==> src/rtl/oled_sequencer.sv <==
// Power-up sequencer for an SSD1306-style OLED panel: rails, reset pulse and init
// commands through a 4-phase SPI byte handshake, then a host byte-write pass-through.
module oled_sequencer #(
  parameter int DLY_SHORT = 100000,
  parameter int DLY_LONG  = 10000000
) (
  input  logic       clock,
  input  logic       reset,
  input  logic       start,
  input  logic       wr_valid,
  input  logic [7:0] wr_data,
  input  logic       wr_dc,
  output logic       wr_ready,
  output logic [7:0] spi_byte,
  output logic       load_data,
  input  logic       done_send,
  output logic       oled_dc,
  output logic       oled_res_n,
  output logic       oled_vdd_n,
  output logic       oled_vbat_n,
  output logic       init_done,
  output logic [3:0] state_dbg
);

  localparam int CW = $clog2(DLY_LONG + 1);
  localparam logic [CW-1:0] SHORT_N = CW'(DLY_SHORT);
  localparam logic [CW-1:0] LONG_N  = CW'(DLY_LONG);

  typedef enum logic [3:0] {
    IDLE, VDD_ON, WAIT, SEND, ACK, REL, RES_LO, RES_HI, VBAT_ON, READY, HOST_TX
  } state_t;

  // Host handshake: wr_valid && wr_ready in the same cycle transfers one byte;
  // wr_ready is low for the whole SPI handshake, and wr_valid seen then is dropped.

  function automatic logic [7:0] rom(input logic [3:0] idx);
    case (idx)
      4'd0:    rom = 8'hAE;
      4'd1:    rom = 8'h8D;
      4'd2:    rom = 8'h14;
      4'd3:    rom = 8'hD9;
      4'd4:    rom = 8'hF1;
      4'd5:    rom = 8'h81;
      4'd6:    rom = 8'h0F;
      4'd7:    rom = 8'hA1;
      4'd8:    rom = 8'hC8;
      4'd9:    rom = 8'hDA;
      4'd10:   rom = 8'h20;
      4'd11:   rom = 8'hAF;
      default: rom = 8'h00;
    endcase
  endfunction

  state_t          state_q, state_d, ret_q, ret_d;
  logic [3:0]      ptr_q, ptr_d;
  logic [CW-1:0]   cnt_q, cnt_d;
  logic            sync1_q, sync1_d, ds_q, ds_d;
  logic            load_q, load_d, dc_q, dc_d, host_q, host_d;
  logic [7:0]      byte_q, byte_d;
  logic            res_n_q, res_n_d, vdd_n_q, vdd_n_d, vbat_n_q, vbat_n_d;

  always_ff @(posedge clock or posedge reset) begin
    if (reset) begin
      state_q  <= IDLE;
      ret_q    <= IDLE;
      ptr_q    <= 4'd0;
      cnt_q    <= '0;
      sync1_q  <= 1'b0;
      ds_q     <= 1'b0;
      load_q   <= 1'b0;
      dc_q     <= 1'b0;
      host_q   <= 1'b0;
      byte_q   <= 8'h00;
      res_n_q  <= 1'b1;
      vdd_n_q  <= 1'b1;
      vbat_n_q <= 1'b1;
    end else begin
      state_q  <= state_d;
      ret_q    <= ret_d;
      ptr_q    <= ptr_d;
      cnt_q    <= cnt_d;
      sync1_q  <= sync1_d;
      ds_q     <= ds_d;
      load_q   <= load_d;
      dc_q     <= dc_d;
      host_q   <= host_d;
      byte_q   <= byte_d;
      res_n_q  <= res_n_d;
      vdd_n_q  <= vdd_n_d;
      vbat_n_q <= vbat_n_d;
    end
  end

  // Edges that enter SEND/HOST_TX also raise load_data when no stale completion
  // flag is pending, so a byte goes out on the same edge its wait/capture ends.
  always_comb begin
    state_d  = state_q;
    ret_d    = ret_q;
    ptr_d    = ptr_q;
    cnt_d    = cnt_q;
    sync1_d  = done_send;
    ds_d     = sync1_q;
    load_d   = load_q;
    dc_d     = dc_q;
    host_d   = host_q;
    byte_d   = byte_q;
    res_n_d  = res_n_q;
    vdd_n_d  = vdd_n_q;
    vbat_n_d = vbat_n_q;
    case (state_q)
      IDLE: if (start) state_d = VDD_ON;
      VDD_ON: begin
        vdd_n_d = 1'b0;
        cnt_d   = SHORT_N;
        ret_d   = SEND;
        state_d = WAIT;
      end
      WAIT: begin
        if (cnt_q == '0) begin
          if (ret_q == RES_HI) begin
            res_n_d = 1'b1;
            state_d = RES_HI;
          end else begin
            byte_d  = rom(ptr_q);
            dc_d    = 1'b0;
            load_d  = !ds_q;
            state_d = SEND;
          end
        end else begin
          cnt_d = cnt_q - CW'(1);
        end
      end
      SEND, HOST_TX: begin
        if (!load_q) begin
          if (!ds_q) load_d = 1'b1;
        end else if (ds_q) begin
          load_d  = 1'b0;
          state_d = ACK;
        end
      end
      ACK: if (!ds_q) state_d = REL;
      REL: begin
        if (host_q) begin
          host_d  = 1'b0;
          state_d = READY;
        end else begin
          case (ptr_q)
            4'd0:    state_d = RES_LO;
            4'd4:    state_d = VBAT_ON;
            4'd11:   state_d = READY;
            default: begin
              byte_d  = rom(ptr_q + 4'd1);
              dc_d    = 1'b0;
              load_d  = !ds_q;
              state_d = SEND;
            end
          endcase
          if (ptr_q != 4'd11) ptr_d = ptr_q + 4'd1;
        end
      end
      RES_LO: begin
        res_n_d = 1'b0;
        cnt_d   = SHORT_N;
        ret_d   = RES_HI;
        state_d = WAIT;
      end
      RES_HI: begin
        cnt_d   = SHORT_N;
        ret_d   = SEND;
        state_d = WAIT;
      end
      VBAT_ON: begin
        vbat_n_d = 1'b0;
        cnt_d    = LONG_N;
        ret_d    = SEND;
        state_d  = WAIT;
      end
      READY: begin
        if (wr_valid) begin
          byte_d  = wr_data;
          dc_d    = wr_dc;
          host_d  = 1'b1;
          load_d  = !ds_q;
          state_d = HOST_TX;
        end
      end
      default: state_d = IDLE;
    endcase
  end

  assign wr_ready    = (state_q == READY);
  assign init_done   = (state_q == READY);
  assign spi_byte    = byte_q;
  assign load_data   = load_q;
  assign oled_dc     = dc_q;
  assign oled_res_n  = res_n_q;
  assign oled_vdd_n  = vdd_n_q;
  assign oled_vbat_n = vbat_n_q;
  assign state_dbg   = state_q;

endmodule

==> config.mk <==
export PLATFORM = ihp-sg13g2
export DESIGN_NAME = oled_sequencer
export DESIGN_NICKNAME = d
export VERILOG_FILES = /design/src/rtl/oled_sequencer.sv
export SDC_FILE = /design/constraint.sdc
export NUM_CORES = 1
export LEC_CHECK = 0
export BUFFER_PORTS_ARGS = -buffer_cell sg13g2_buf_2
export CAP_MARGIN = 20
export CORE_ASPECT_RATIO = 1.4
export CORE_MARGIN = 25
export CORE_UTILIZATION = 55
export DETAILED_ROUTE_END_ITERATION = 16
export GPL_ROUTABILITY_DRIVEN = 0
export GPL_TIMING_DRIVEN = 0
export PLACE_DENSITY = 0.86
export SKIP_CTS_REPAIR_TIMING = 1
export SYNTH_ARGS = -nofsm -noshare
export SYNTH_HDL_FRONTEND = slang
export SYNTH_SLANG_ARGS = --single-unit
==> constraint.sdc <==
create_clock -name clock -period 4 [get_ports clock]
set_input_delay 0.6 -clock clock [delete_from_list [all_inputs] [get_ports clock]]
set_output_delay 0.6 -clock clock [all_outputs]
set_load 0.05 [all_outputs]
==> summary.txt, run 1 <==
Setup path
  – Startpoint type of the worst setup path: register
  – Launch instance of the worst register-to-register path: cnt_q[12]
  – Endpoint kind of the worst setup timing path: primary output
  – Highest net fanout along the worst path: 8
  – Data required, critical path: 3400 ps
  – Arrival time of the worst setup path: 1420 ps
  – Setup crit start: state_dbg[0]
  – Critical path type: register to primary output

Logic synthesis
  – Net Count, Synth: 438
  – Synthesized flop and latch total: 50
  – Synth unique cells: 36
  – Area leader, netlist: sg13g2_dfrbpq_1
  – Avg Cell Area, Syn: 14.6 um^2
  – Post-synth design cell area: 6200 um^2
  – Synth top area share: 0.395
  – Primary FF master, synth: sg13g2_dfrbpq_1
  – Synthesized netlist cell count: 424
  – Total of warnings raised by yosys: 1
  – Part of the Yosys area used for sequential elements: 0.395
  – Cell types with the largest area share after synthesis: sg13g2_dfrbpq_1, sg13g2_o21ai_1, sg13g2_mux2_1

Cells and area
  – Area taken by flip-flops and latches: 2450 um^2
  – Signed area change from the synthesized netlist to the final layout: 10.9%
  – Diodes inserted: 0
  – Non-filler instance count after layout: 502
  – Leading cell type in the layout, fill and taps excluded: sg13g2_dfrbpq_1
  – Commonest cells after routing, fill and taps aside: sg13g2_dfrbpq_1, sg13g2_buf_1, sg13g2_o21ai_1
  – Number of filler cells placed in the layout: 539
  – Share of final-layout standard cells stronger than drive strength 1: 0.145
  – Area taken by multi-input logic gates: 3200 um^2
  – Number of nets at the end of the flow: 512

Clock network
  – CTS Buffer Depth: 2
  – Worst-Skew Late Latency: 240 ps
  – Maximum level of the CTS H-tree: 3
  – CTS Buf Count: 9
  – Clock tree from TritonCTS: done
  – Clock-pin slew of the registers on the worst-case setup and hold paths: 50 ps
  – Buffer cell driving the clock tree root: sg13g2_buf_4
  – Clock sink count: 50

Worst hold path
  – HP Start: ds_d
  – Hold Path Class: register to register

Die
  – Initial standard-cell utilization of the core: 0.574
  – Top-level port count: 33
  – Floorplan Core Area: 10800 um^2
  – Number of tap cells inserted: 0
  – Die Wd: 140 um
  – Placement row count: 32
  – Height of the chip: 176 um
  – Die area: 24500 um^2

Timing
  – Smallest setup slack after layout: 1980 ps
  – Max-slew violations: 0
  – Layout Skew: 5.61 ps
  – Highest achievable clock rate: 0.495 GHz
  – Number of setup violations in the final report: 0
  – Portion of the clock cycle consumed by the worst path in the final layout: 0.505
  – Total count of hold-check failures in the final report: 0
  – Tightest slew margin relative to the limit: 0.876
  – Measured slew at the worst slew-check pin: 312 ps
  – Unrepaired setup endpoints after global routing: no
  – Pins over their fanout limit: 0
  – Minimum clock period after layout: 2020 ps
  – Setup TNS: 0 ps

Power and ir drop
  – NetSw: 887 uW
  – Internal Pwr Total: 1440 uW
  – Switching share of total power: 0.381
  – Proportion of power drawn by the clock network: 0.088
  – Share of total power in combinational logic: 0.503
  – Final total power: 2330 uW
  – Areal power density over the cells: 339 nW/um^2
  – Max rail drop VDD: 0.00314 V
  – Leak: 0.284 uW
  – Part of the total power dissipated in sequential elements: 0.409

Job
  – Number of maximum-capacitance violations: 0

Routing
  – Count of TritonRoute iterations in the first routing pass: 5
  – Total via count after detailed routing: 3530
  – Drc violations: 0
  – First DRT Iteration DRCs: 377
  – Average wire per standard cell: 27.6 um
  – Post-Route WL: 13.9 mm
  – Avg Vias per Cell: 7.03
  – Antenna-violating nets left: 0

Placed design
  – Port Buffers: 32
  – HPWL reported at the end of detailed placement: 10.9 mm
  – Place WS: 2260 ps
  – DP Cell Count: 487

GRT
  – Number of global-route vias before repair: 3297
  – Initial antenna violation count: 0
  – Largest net degree at the start of global routing: 9
  – Global route overflow: 0
  – Overall track demand over capacity in global routing: 0.0783
  – Global-route wire length before repair: 21.7 mm

Run status
  – Outcome: finished clean
==> worst max-delay path, cell delays in order (launching register included) <==
cell and delay [ps]:
sg13g2_dfrbpq_1 190, sg13g2_buf_2 100, sg13g2_nor2b_2 190, sg13g2_nand2_1 200, sg13g2_inv_1 120, sg13g2_buf_1 190
sg13g2_buf_2 190
==> cells by family after synthesis <==
family | count (synthesis) | synth area share
AO/OA/AOI/OAI | 98 | 0.158
buffers and inverters | 66 | 0.0890
AND/OR/NAND/NOR | 186 | 0.291
multiplexers | 17 | 0.0497
flip-flops | 50 | 0.395
XOR/XNOR | 7 | 0.0164
==> per-layer routing <==
metal / track usage / wire length [um] / share of wire / up-vias
Metal1: - / - / - / 1682
Metal2: 0.219 / 7220 / 0.52 / 1613
Metal3: 0.100 / 5270 / 0.38 / 233
Metal4: 0.00941 / 1350 / 0.097 / 2
Metal5: 0 / 13 / 0.00094 / -
==> layout make-up <==
type                    instances  area share
plain buffers                  34      0.0549
clock buffers                   9      0.0190
clock inverters                 6     0.00475
inverters                      32      0.0253
multi-input cells             308       0.465
flip-flops and latches         50       0.356
repair buffers                 63      0.0749
==> worst paths after layout <==
path | end | cells after the start | slack (ps)
max | init_done | 6 | 1980
min | ds_q | 0 | 200
max reg2reg | cnt_q[4] | 8 | 2240
min reg2reg | ds_q | 0 | 200
max in group asynchronous | cnt_q[20] | 5 | 2740
min in group asynchronous | ptr_q[3] | 3 | 740
==> stage by stage <==
stage / util / hold WS (ps) / area, um^2
global placement: 0.601 / 185 / 6490
detailed placement: 0.622 / 184 / 6720
floorplan: - / 184 / 6200
finish: 0.637 / 198 / 6880
global route: 0.637 / 205 / 6880
CTS: 0.637 / 199 / 6880
==> synth_stat cells (5+ instances only) <==
master,number
sg13g2_xnor2_1,5
sg13g2_mux2_1,17
sg13g2_a22oi_1,22
sg13g2_nand2_1,29
sg13g2_a21o_1,6
sg13g2_a21oi_1,16
sg13g2_nor2_1,18
sg13g2_dfrbpq_1,50
sg13g2_nor2b_1,12
sg13g2_or2_1,7
sg13g2_nor3_1,13
sg13g2_nand4_1,11
sg13g2_nand3b_1,10
sg13g2_buf_2,8
sg13g2_inv_1,32
sg13g2_nand3_1,33
sg13g2_nor4_1,5
sg13g2_nor4_2,6
sg13g2_o21ai_1,48
sg13g2_a221oi_1,5
sg13g2_and2_1,12
sg13g2_buf_1,18
sg13g2_nand2b_1,13
==> power groups by stage <==
stage               clock, uW  sequential, uW  combinational, uW
floorplan                   0            1030                773
global placement            0             957               1080
detailed placement          0             961               1150
CTS                       209             952               1160
global route              228             963               1270
finish                    204             954               1170
==> registers in the layout, indices dropped and copies added (netlist names) <==
name and flops:
ret_q 2, spi_byte 8, cnt_q 24, oled_dc 1, oled_vbat_n 1, state_dbg 4, load_data 1, oled_res_n 1
ptr_q 4, oled_vdd_n 1, host_q 1, ds_d 1, ds_q 1
(Power assumes the default switching activity.)
==> run 2: changes to the inputs <==
- PLACE_DENSITY: 0.86 -> 0.89
- clock period: 4 -> 1.65 ns (I/O delays scaled with it)
==> run 2 against run 1 <==
Against the previous run:
- global-route usage about the same
- critical path depth rose by 3
- final cell count is 1.2% higher
- non-clock buffer count grew 6
- sequential cell count did not move
- die area stayed put
- routed wire length is 0.75% lower
- sequential power up 140%
- via count grew 0.62%
- sequential share of layout area decreased by 0.34 points
- first-iteration DRC count increased by 12%
- largest cell class unchanged
==> summary.txt, run 2 (synthesis results as in run 1) <==
Clock network
  – Worst-Skew Late Latency: 240 ps
  – CTS Buf Count: 9
  – Clock sink count: 50
  – Clock tree from TritonCTS: done
  – Maximum level of the CTS H-tree: 3
  – Buffer cell driving the clock tree root: sg13g2_buf_4
  – Clock-pin slew of the registers on the worst-case setup and hold paths: 50 ps
  – CTS Buffer Depth: 2

Timing
  – Layout Skew: 6.05 ps
  – Minimum clock period after layout: 1540 ps
  – Highest achievable clock rate: 0.649 GHz
  – Measured slew at the worst slew-check pin: 365 ps
  – Setup TNS: 0 ps
  – Hold Worst Slack: 92.0 ps
  – Number of setup violations in the final report: 0
  – Total count of hold-check failures in the final report: 0
  – Tightest slew margin relative to the limit: 0.854
  – Portion of the clock cycle consumed by the worst path in the final layout: 0.934
  – Pins over their fanout limit: 0
  – Unrepaired setup endpoints after global routing: no
  – Max-slew violations: 0

Routing
  – Count of TritonRoute iterations in the first routing pass: 4
  – First DRT Iteration DRCs: 421
  – Drc violations: 0
  – Post-Route WL: 13.7 mm
  – Average wire per standard cell: 27.1 um
  – Total via count after detailed routing: 3552
  – Antenna-violating nets left: 0
  – Avg Vias per Cell: 6.99

Die
  – Height of the chip: 176 um
  – Die area: 24500 um^2
  – Placement row count: 32
  – Top-level port count: 33
  – Floorplan Core Area: 10800 um^2
  – Die Wd: 140 um
  – Number of tap cells inserted: 0
  – Initial standard-cell utilization of the core: 0.574

GRT
  – Largest net degree at the start of global routing: 9
  – Overall track demand over capacity in global routing: 0.0786
  – Number of global-route vias before repair: 3306
  – Global route overflow: 0
  – Global-route wire length before repair: 21.8 mm
  – Initial antenna violation count: 0

Setup path
  – Number of buffer and inverter stages on the critical path: 4
  – Setup slack of the worst register-to-register path: 110 ps
  – End point of the critical path: cnt_q[6]
  – Critical path type: register to register
  – Arrival time of the worst setup path: 1640 ps
  – Worst path slowest cell: sg13g2_nor4_2
  – Category of cells accounting for the largest share of critical-path delay: simple AND/OR/NAND/NOR gates
  – Number of cells on the critical path: 9
  – End of the worst register-to-register path: cnt_q[6]
  – Delay contributed by the slowest stage of the critical path: 240 ps
  – Highest net fanout along the worst path: 8
  – Setup crit start: cnt_q[2]
  – Endpoint kind of the worst setup timing path: register
  – Data required, critical path: 1750 ps
  – Launch instance of the worst register-to-register path: cnt_q[2]
  – CP cell instances: nor4_2 > nand3_1 > buf_4 > o21ai_1 > buf_4 > buf_16 > buf_2 > nand2_2 > a22oi_1
  – Startpoint type of the worst setup path: register
  – Most used cell, CP: sg13g2_buf_4
  – Worst r2r path cells: 9

Cells and area
  – Diodes inserted: 0
  – Commonest cells after routing, fill and taps aside: sg13g2_dfrbpq_1, sg13g2_buf_1, sg13g2_o21ai_1
  – Leading cell type in the layout, fill and taps excluded: sg13g2_dfrbpq_1
  – Signed area change from the synthesized netlist to the final layout: 12.0%
  – Number of flip-flops in the largest register: 24
  – Share of final-layout standard cells stronger than drive strength 1: 0.159
  – Reg with most FFs: cnt_q
  – Non-filler instance count after layout: 508
  – Summed area of non-filler cells in the final layout: 6950 um^2
  – Number of nets at the end of the flow: 518

Placed design
  – Port Buffers: 32
  – HPWL reported at the end of detailed placement: 10.7 mm
  – DP Cell Count: 487
  – Area post-placement: 6720 um^2

Power and ir drop
  – Max rail drop VDD: 0.00454 V
  – Areal power density over the cells: 820 nW/um^2
  – Leak: 0.276 uW

Worst hold path
  – HP Start: done_send
  – Hold Path Class: input port to register

Run status
  – Outcome: finished clean

Job
  – Number of maximum-capacitance violations: 0
==> run 2: cell type report <==
type / instances / area, um^2
multi-input combinational: 308 / 3210
fill: 572 / 3850
buffer: 34 / 379
timing repair buffer: 69 / 573
clock buffer: 9 / 131
sequential: 50 / 2450
inverter: 32 / 174
clock inverter: 6 / 32.7
==> run 2: where the power goes <==
group	internal, uW	switching, uW
logic	1190	1700
clock network	212	277
registers	2140	179
total	3540	2150
==> run 2: worst min-delay path by stage <==
stage                end  slack, ps  depth (start not counted)
floorplan           ds_q        180                          0
global placement    ds_q        180                          0
detailed placement  ds_q        190                          0
CTS                 ds_d         80                          1
global route        ds_d         60                          1
finish              ds_d         90                          1
==> run 2: stage by stage <==
step                      power (uW)  setup slack [ps]   util
after global placement          4930             -47.4  0.601
after detailed placement        5120             -33.5  0.622
final                           5690               109  0.643
after global routing            6030             0.397  0.643
after CTS                       5620             -53.4  0.637
after floorplan                 4370               115      -
==> run 2: layer usage <==
layer   vias to the layer above  track usage  wire length (um)
Metal3                      206        0.102              5280
Metal2                     1652        0.220              6930
Metal5                        -            0                37
Metal4                        3      0.00696              1500
Metal1                     1691            -                 -
==> run 3: changes to the inputs <==
- ABC_AREA: not set -> 1
- CORE_UTILIZATION: 55 -> 54
==> run 3 against run 2 <==
Against the previous run:
- setup slack got worse by 16 ps
- cell area fell by 9.7%
- sequential power hardly changed
- clock-buffer cell count is the same
- sequential cell count unchanged
- maximum frequency shrank 1.1%
- critical path type unchanged
==> summary.txt, run 3 <==
Routing
  – Total via count after detailed routing: 3074
  – Count of TritonRoute iterations in the first routing pass: 5
  – Routed wire length on Metal4: 1.03 mm
  – Metal3 routed wirelength: 4.01 mm
  – Avg Vias per Cell: 6.06
  – Post-Route WL: 11.4 mm
  – DRT Metal2 WL: 6.30 mm
  – Highest routed metal layer: Metal5
  – Antenna-violating nets left: 0
  – Drc violations: 0
  – First DRT Iteration DRCs: 260
  – Average wire per standard cell: 22.4 um

Placed design
  – HPWL reported at the end of detailed placement: 8.97 mm
  – Port Buffers: 32

Setup path
  – Arrival time of the worst setup path: 1680 ps
  – Endpoint kind of the worst setup timing path: register
  – Data required, critical path: 1770 ps
  – Startpoint type of the worst setup path: register
  – Critical path type: register to register
  – Highest net fanout along the worst path: 8

Power and ir drop
  – Proportion of power drawn by the clock network: 0.094
  – Areal power density over the cells: 824 nW/um^2
  – Part of the total power dissipated in sequential elements: 0.444
  – NetSw: 1950 uW
  – Share of total power in combinational logic: 0.462
  – Leak: 0.254 uW
  – Internal Pwr Total: 3220 uW
  – Max rail drop VDD: 0.00828 V
  – Switching share of total power: 0.378

Timing
  – Number of setup violations in the final report: 0
  – Max-slew violations: 0
  – Total count of hold-check failures in the final report: 0
  – Tightest slew margin relative to the limit: 0.898
  – Minimum clock period after layout: 1560 ps
  – Portion of the clock cycle consumed by the worst path in the final layout: 0.944
  – Hold Worst Slack: 99.6 ps
  – Pins over their fanout limit: 0
  – Setup TNS: 0 ps
  – Layout Skew: 3.88 ps
  – Measured slew at the worst slew-check pin: 256 ps
  – Highest achievable clock rate: 0.642 GHz

Worst hold path
  – Hold Path Class: input port to register

Clock network
  – Worst-Skew Late Latency: 230 ps
  – Clock sink count: 50
  – Clock tree from TritonCTS: done
  – Maximum level of the CTS H-tree: 3
  – CTS Buf Count: 9
  – CTS Buffer Depth: 2
  – Buffer cell driving the clock tree root: sg13g2_buf_4
  – Clock-pin slew of the registers on the worst-case setup and hold paths: 50 ps

Logic synthesis
  – Cell types with the largest area share after synthesis: sg13g2_dfrbpq_1, sg13g2_nand2_1, sg13g2_o21ai_1
  – Synth top area share: 0.448
  – Synth unique cells: 27
  – Total of warnings raised by yosys: 1
  – Cell with the most instances after synthesis: sg13g2_nand2_1
  – Net Count, Synth: 435
  – Avg Cell Area, Syn: 13.0 um^2
  – Post-synth design cell area: 5470 um^2
  – Primary FF master, synth: sg13g2_dfrbpq_1
  – Area leader, netlist: sg13g2_dfrbpq_1
  – Commonest cells in the netlist: sg13g2_nand2_1, sg13g2_dfrbpq_1, sg13g2_inv_1
  – Part of the Yosys area used for sequential elements: 0.448
  – Synthesized netlist cell count: 421
  – Synthesized flop and latch total: 50

Cells and area
  – Reg with most FFs: cnt_q
  – Diodes inserted: 0
  – Number of flip-flops in the largest register: 24
  – Commonest cells after routing, fill and taps aside: sg13g2_nand2_1, sg13g2_inv_1, sg13g2_dfrbpq_1
  – End-of-flow core utilization: 0.634
  – Signed area change from the synthesized netlist to the final layout: 14.8%
  – Number of nets at the end of the flow: 517
  – Share of final-layout standard cells stronger than drive strength 1: 0.160
  – Leading cell type in the layout, fill and taps excluded: sg13g2_nand2_1

GRT
  – Global-route wire length before repair: 18.2 mm
  – Global route overflow: 0
  – Initial antenna violation count: 0
  – Overall track demand over capacity in global routing: 0.0705
  – Number of global-route vias before repair: 2887
  – Largest net degree at the start of global routing: 9

Die
  – Die area: 22800 um^2
  – Top-level port count: 33
  – Height of the chip: 169 um
  – Number of tap cells inserted: 0
  – Initial standard-cell utilization of the core: 0.552
  – Die Wd: 135 um
  – Floorplan Core Area: 9900 um^2
  – Placement row count: 31

Run status
  – Outcome: finished clean

Job
  – Number of maximum-capacitance violations: 0
run 3: area by class of cell:
class	instances	area (um^2)
fill	538	3620
clock buffer	9	131
multi-input combinational	306	2610
clock inverter	6	32.7
timing repair buffer	71	610
sequential	50	2450
buffer	13	151
inverter	52	294
run 3: final timing paths:
| path | startpoint | end | slack [ps] | depth (start not counted) |
|---|---|---|---|---|
| setup / recovery | cnt_q[0] | spi_byte[1] | 90 | 14 |
| hold / removal | done_send | ds_d | 100 | 1 |
| setup reg to reg | cnt_q[0] | spi_byte[1] | 90 | 14 |
| hold reg to reg | ds_d | ds_q | 200 | 0 |
| max in group asynchronous | reset | cnt_q[6] | 710 | 5 |
| min in group asynchronous | reset | cnt_q[7] | 530 | 4 |
run 3: layer usage:
metal / vias to the layer above / global-route usage
Metal4: 2 / 0.00803
Metal2: 1370 / 0.197
Metal5: - / 0
Metal3: 145 / 0.0896
Metal1: 1557 / -
run 3: worst max-delay path, stage by stage (launching register included):
cell             delay, ps
sg13g2_dfrbpq_2        210
sg13g2_nor2_2           90
sg13g2_nand2b_2         70
sg13g2_nor2_2          120
sg13g2_nand2_2          90
sg13g2_nor2b_2         110
sg13g2_nand2_2          70
sg13g2_nand2_2          50
sg13g2_buf_8            80
sg13g2_buf_4           110
sg13g2_nand4_1         130
sg13g2_buf_4           110
sg13g2_buf_2           110
sg13g2_nand2_1          50
sg13g2_nand2_1          40
run 3: kinds of logic after synthesis:
family	count (synthesis)	synth area share
AOI/OAI and AO/OA	73	0.126
xor gates and xnor gates	5	0.0133
buffers and inverters	65	0.0803
DFF	50	0.448
and+or+nand+nor	228	0.333
run 3: per-stage QoR:
stage / cell area, um^2 / total power, uW / worst slack, ps / instances
floorplan: 5470 / 3880 / 254 / 421
global placement: 5760 / 4370 / -76.1 / 453
detailed placement: 5920 / 4540 / -253 / 476
CTS: 6090 / 5020 / -273 / 491
global route: 6280 / 5500 / -9.75 / 507
finish: 6280 / 5170 / 92.9 / 507
run 3: power groups by stage:
stage               Clock [uW]  Combinational (uW)  Sequential [uW]
detailed placement           0                2220             2310
CTS                        494                2240             2290
global route               540                2630             2320
global placement             0                2070             2300
finish                     486                2390             2300
floorplan                    0                1410             2480
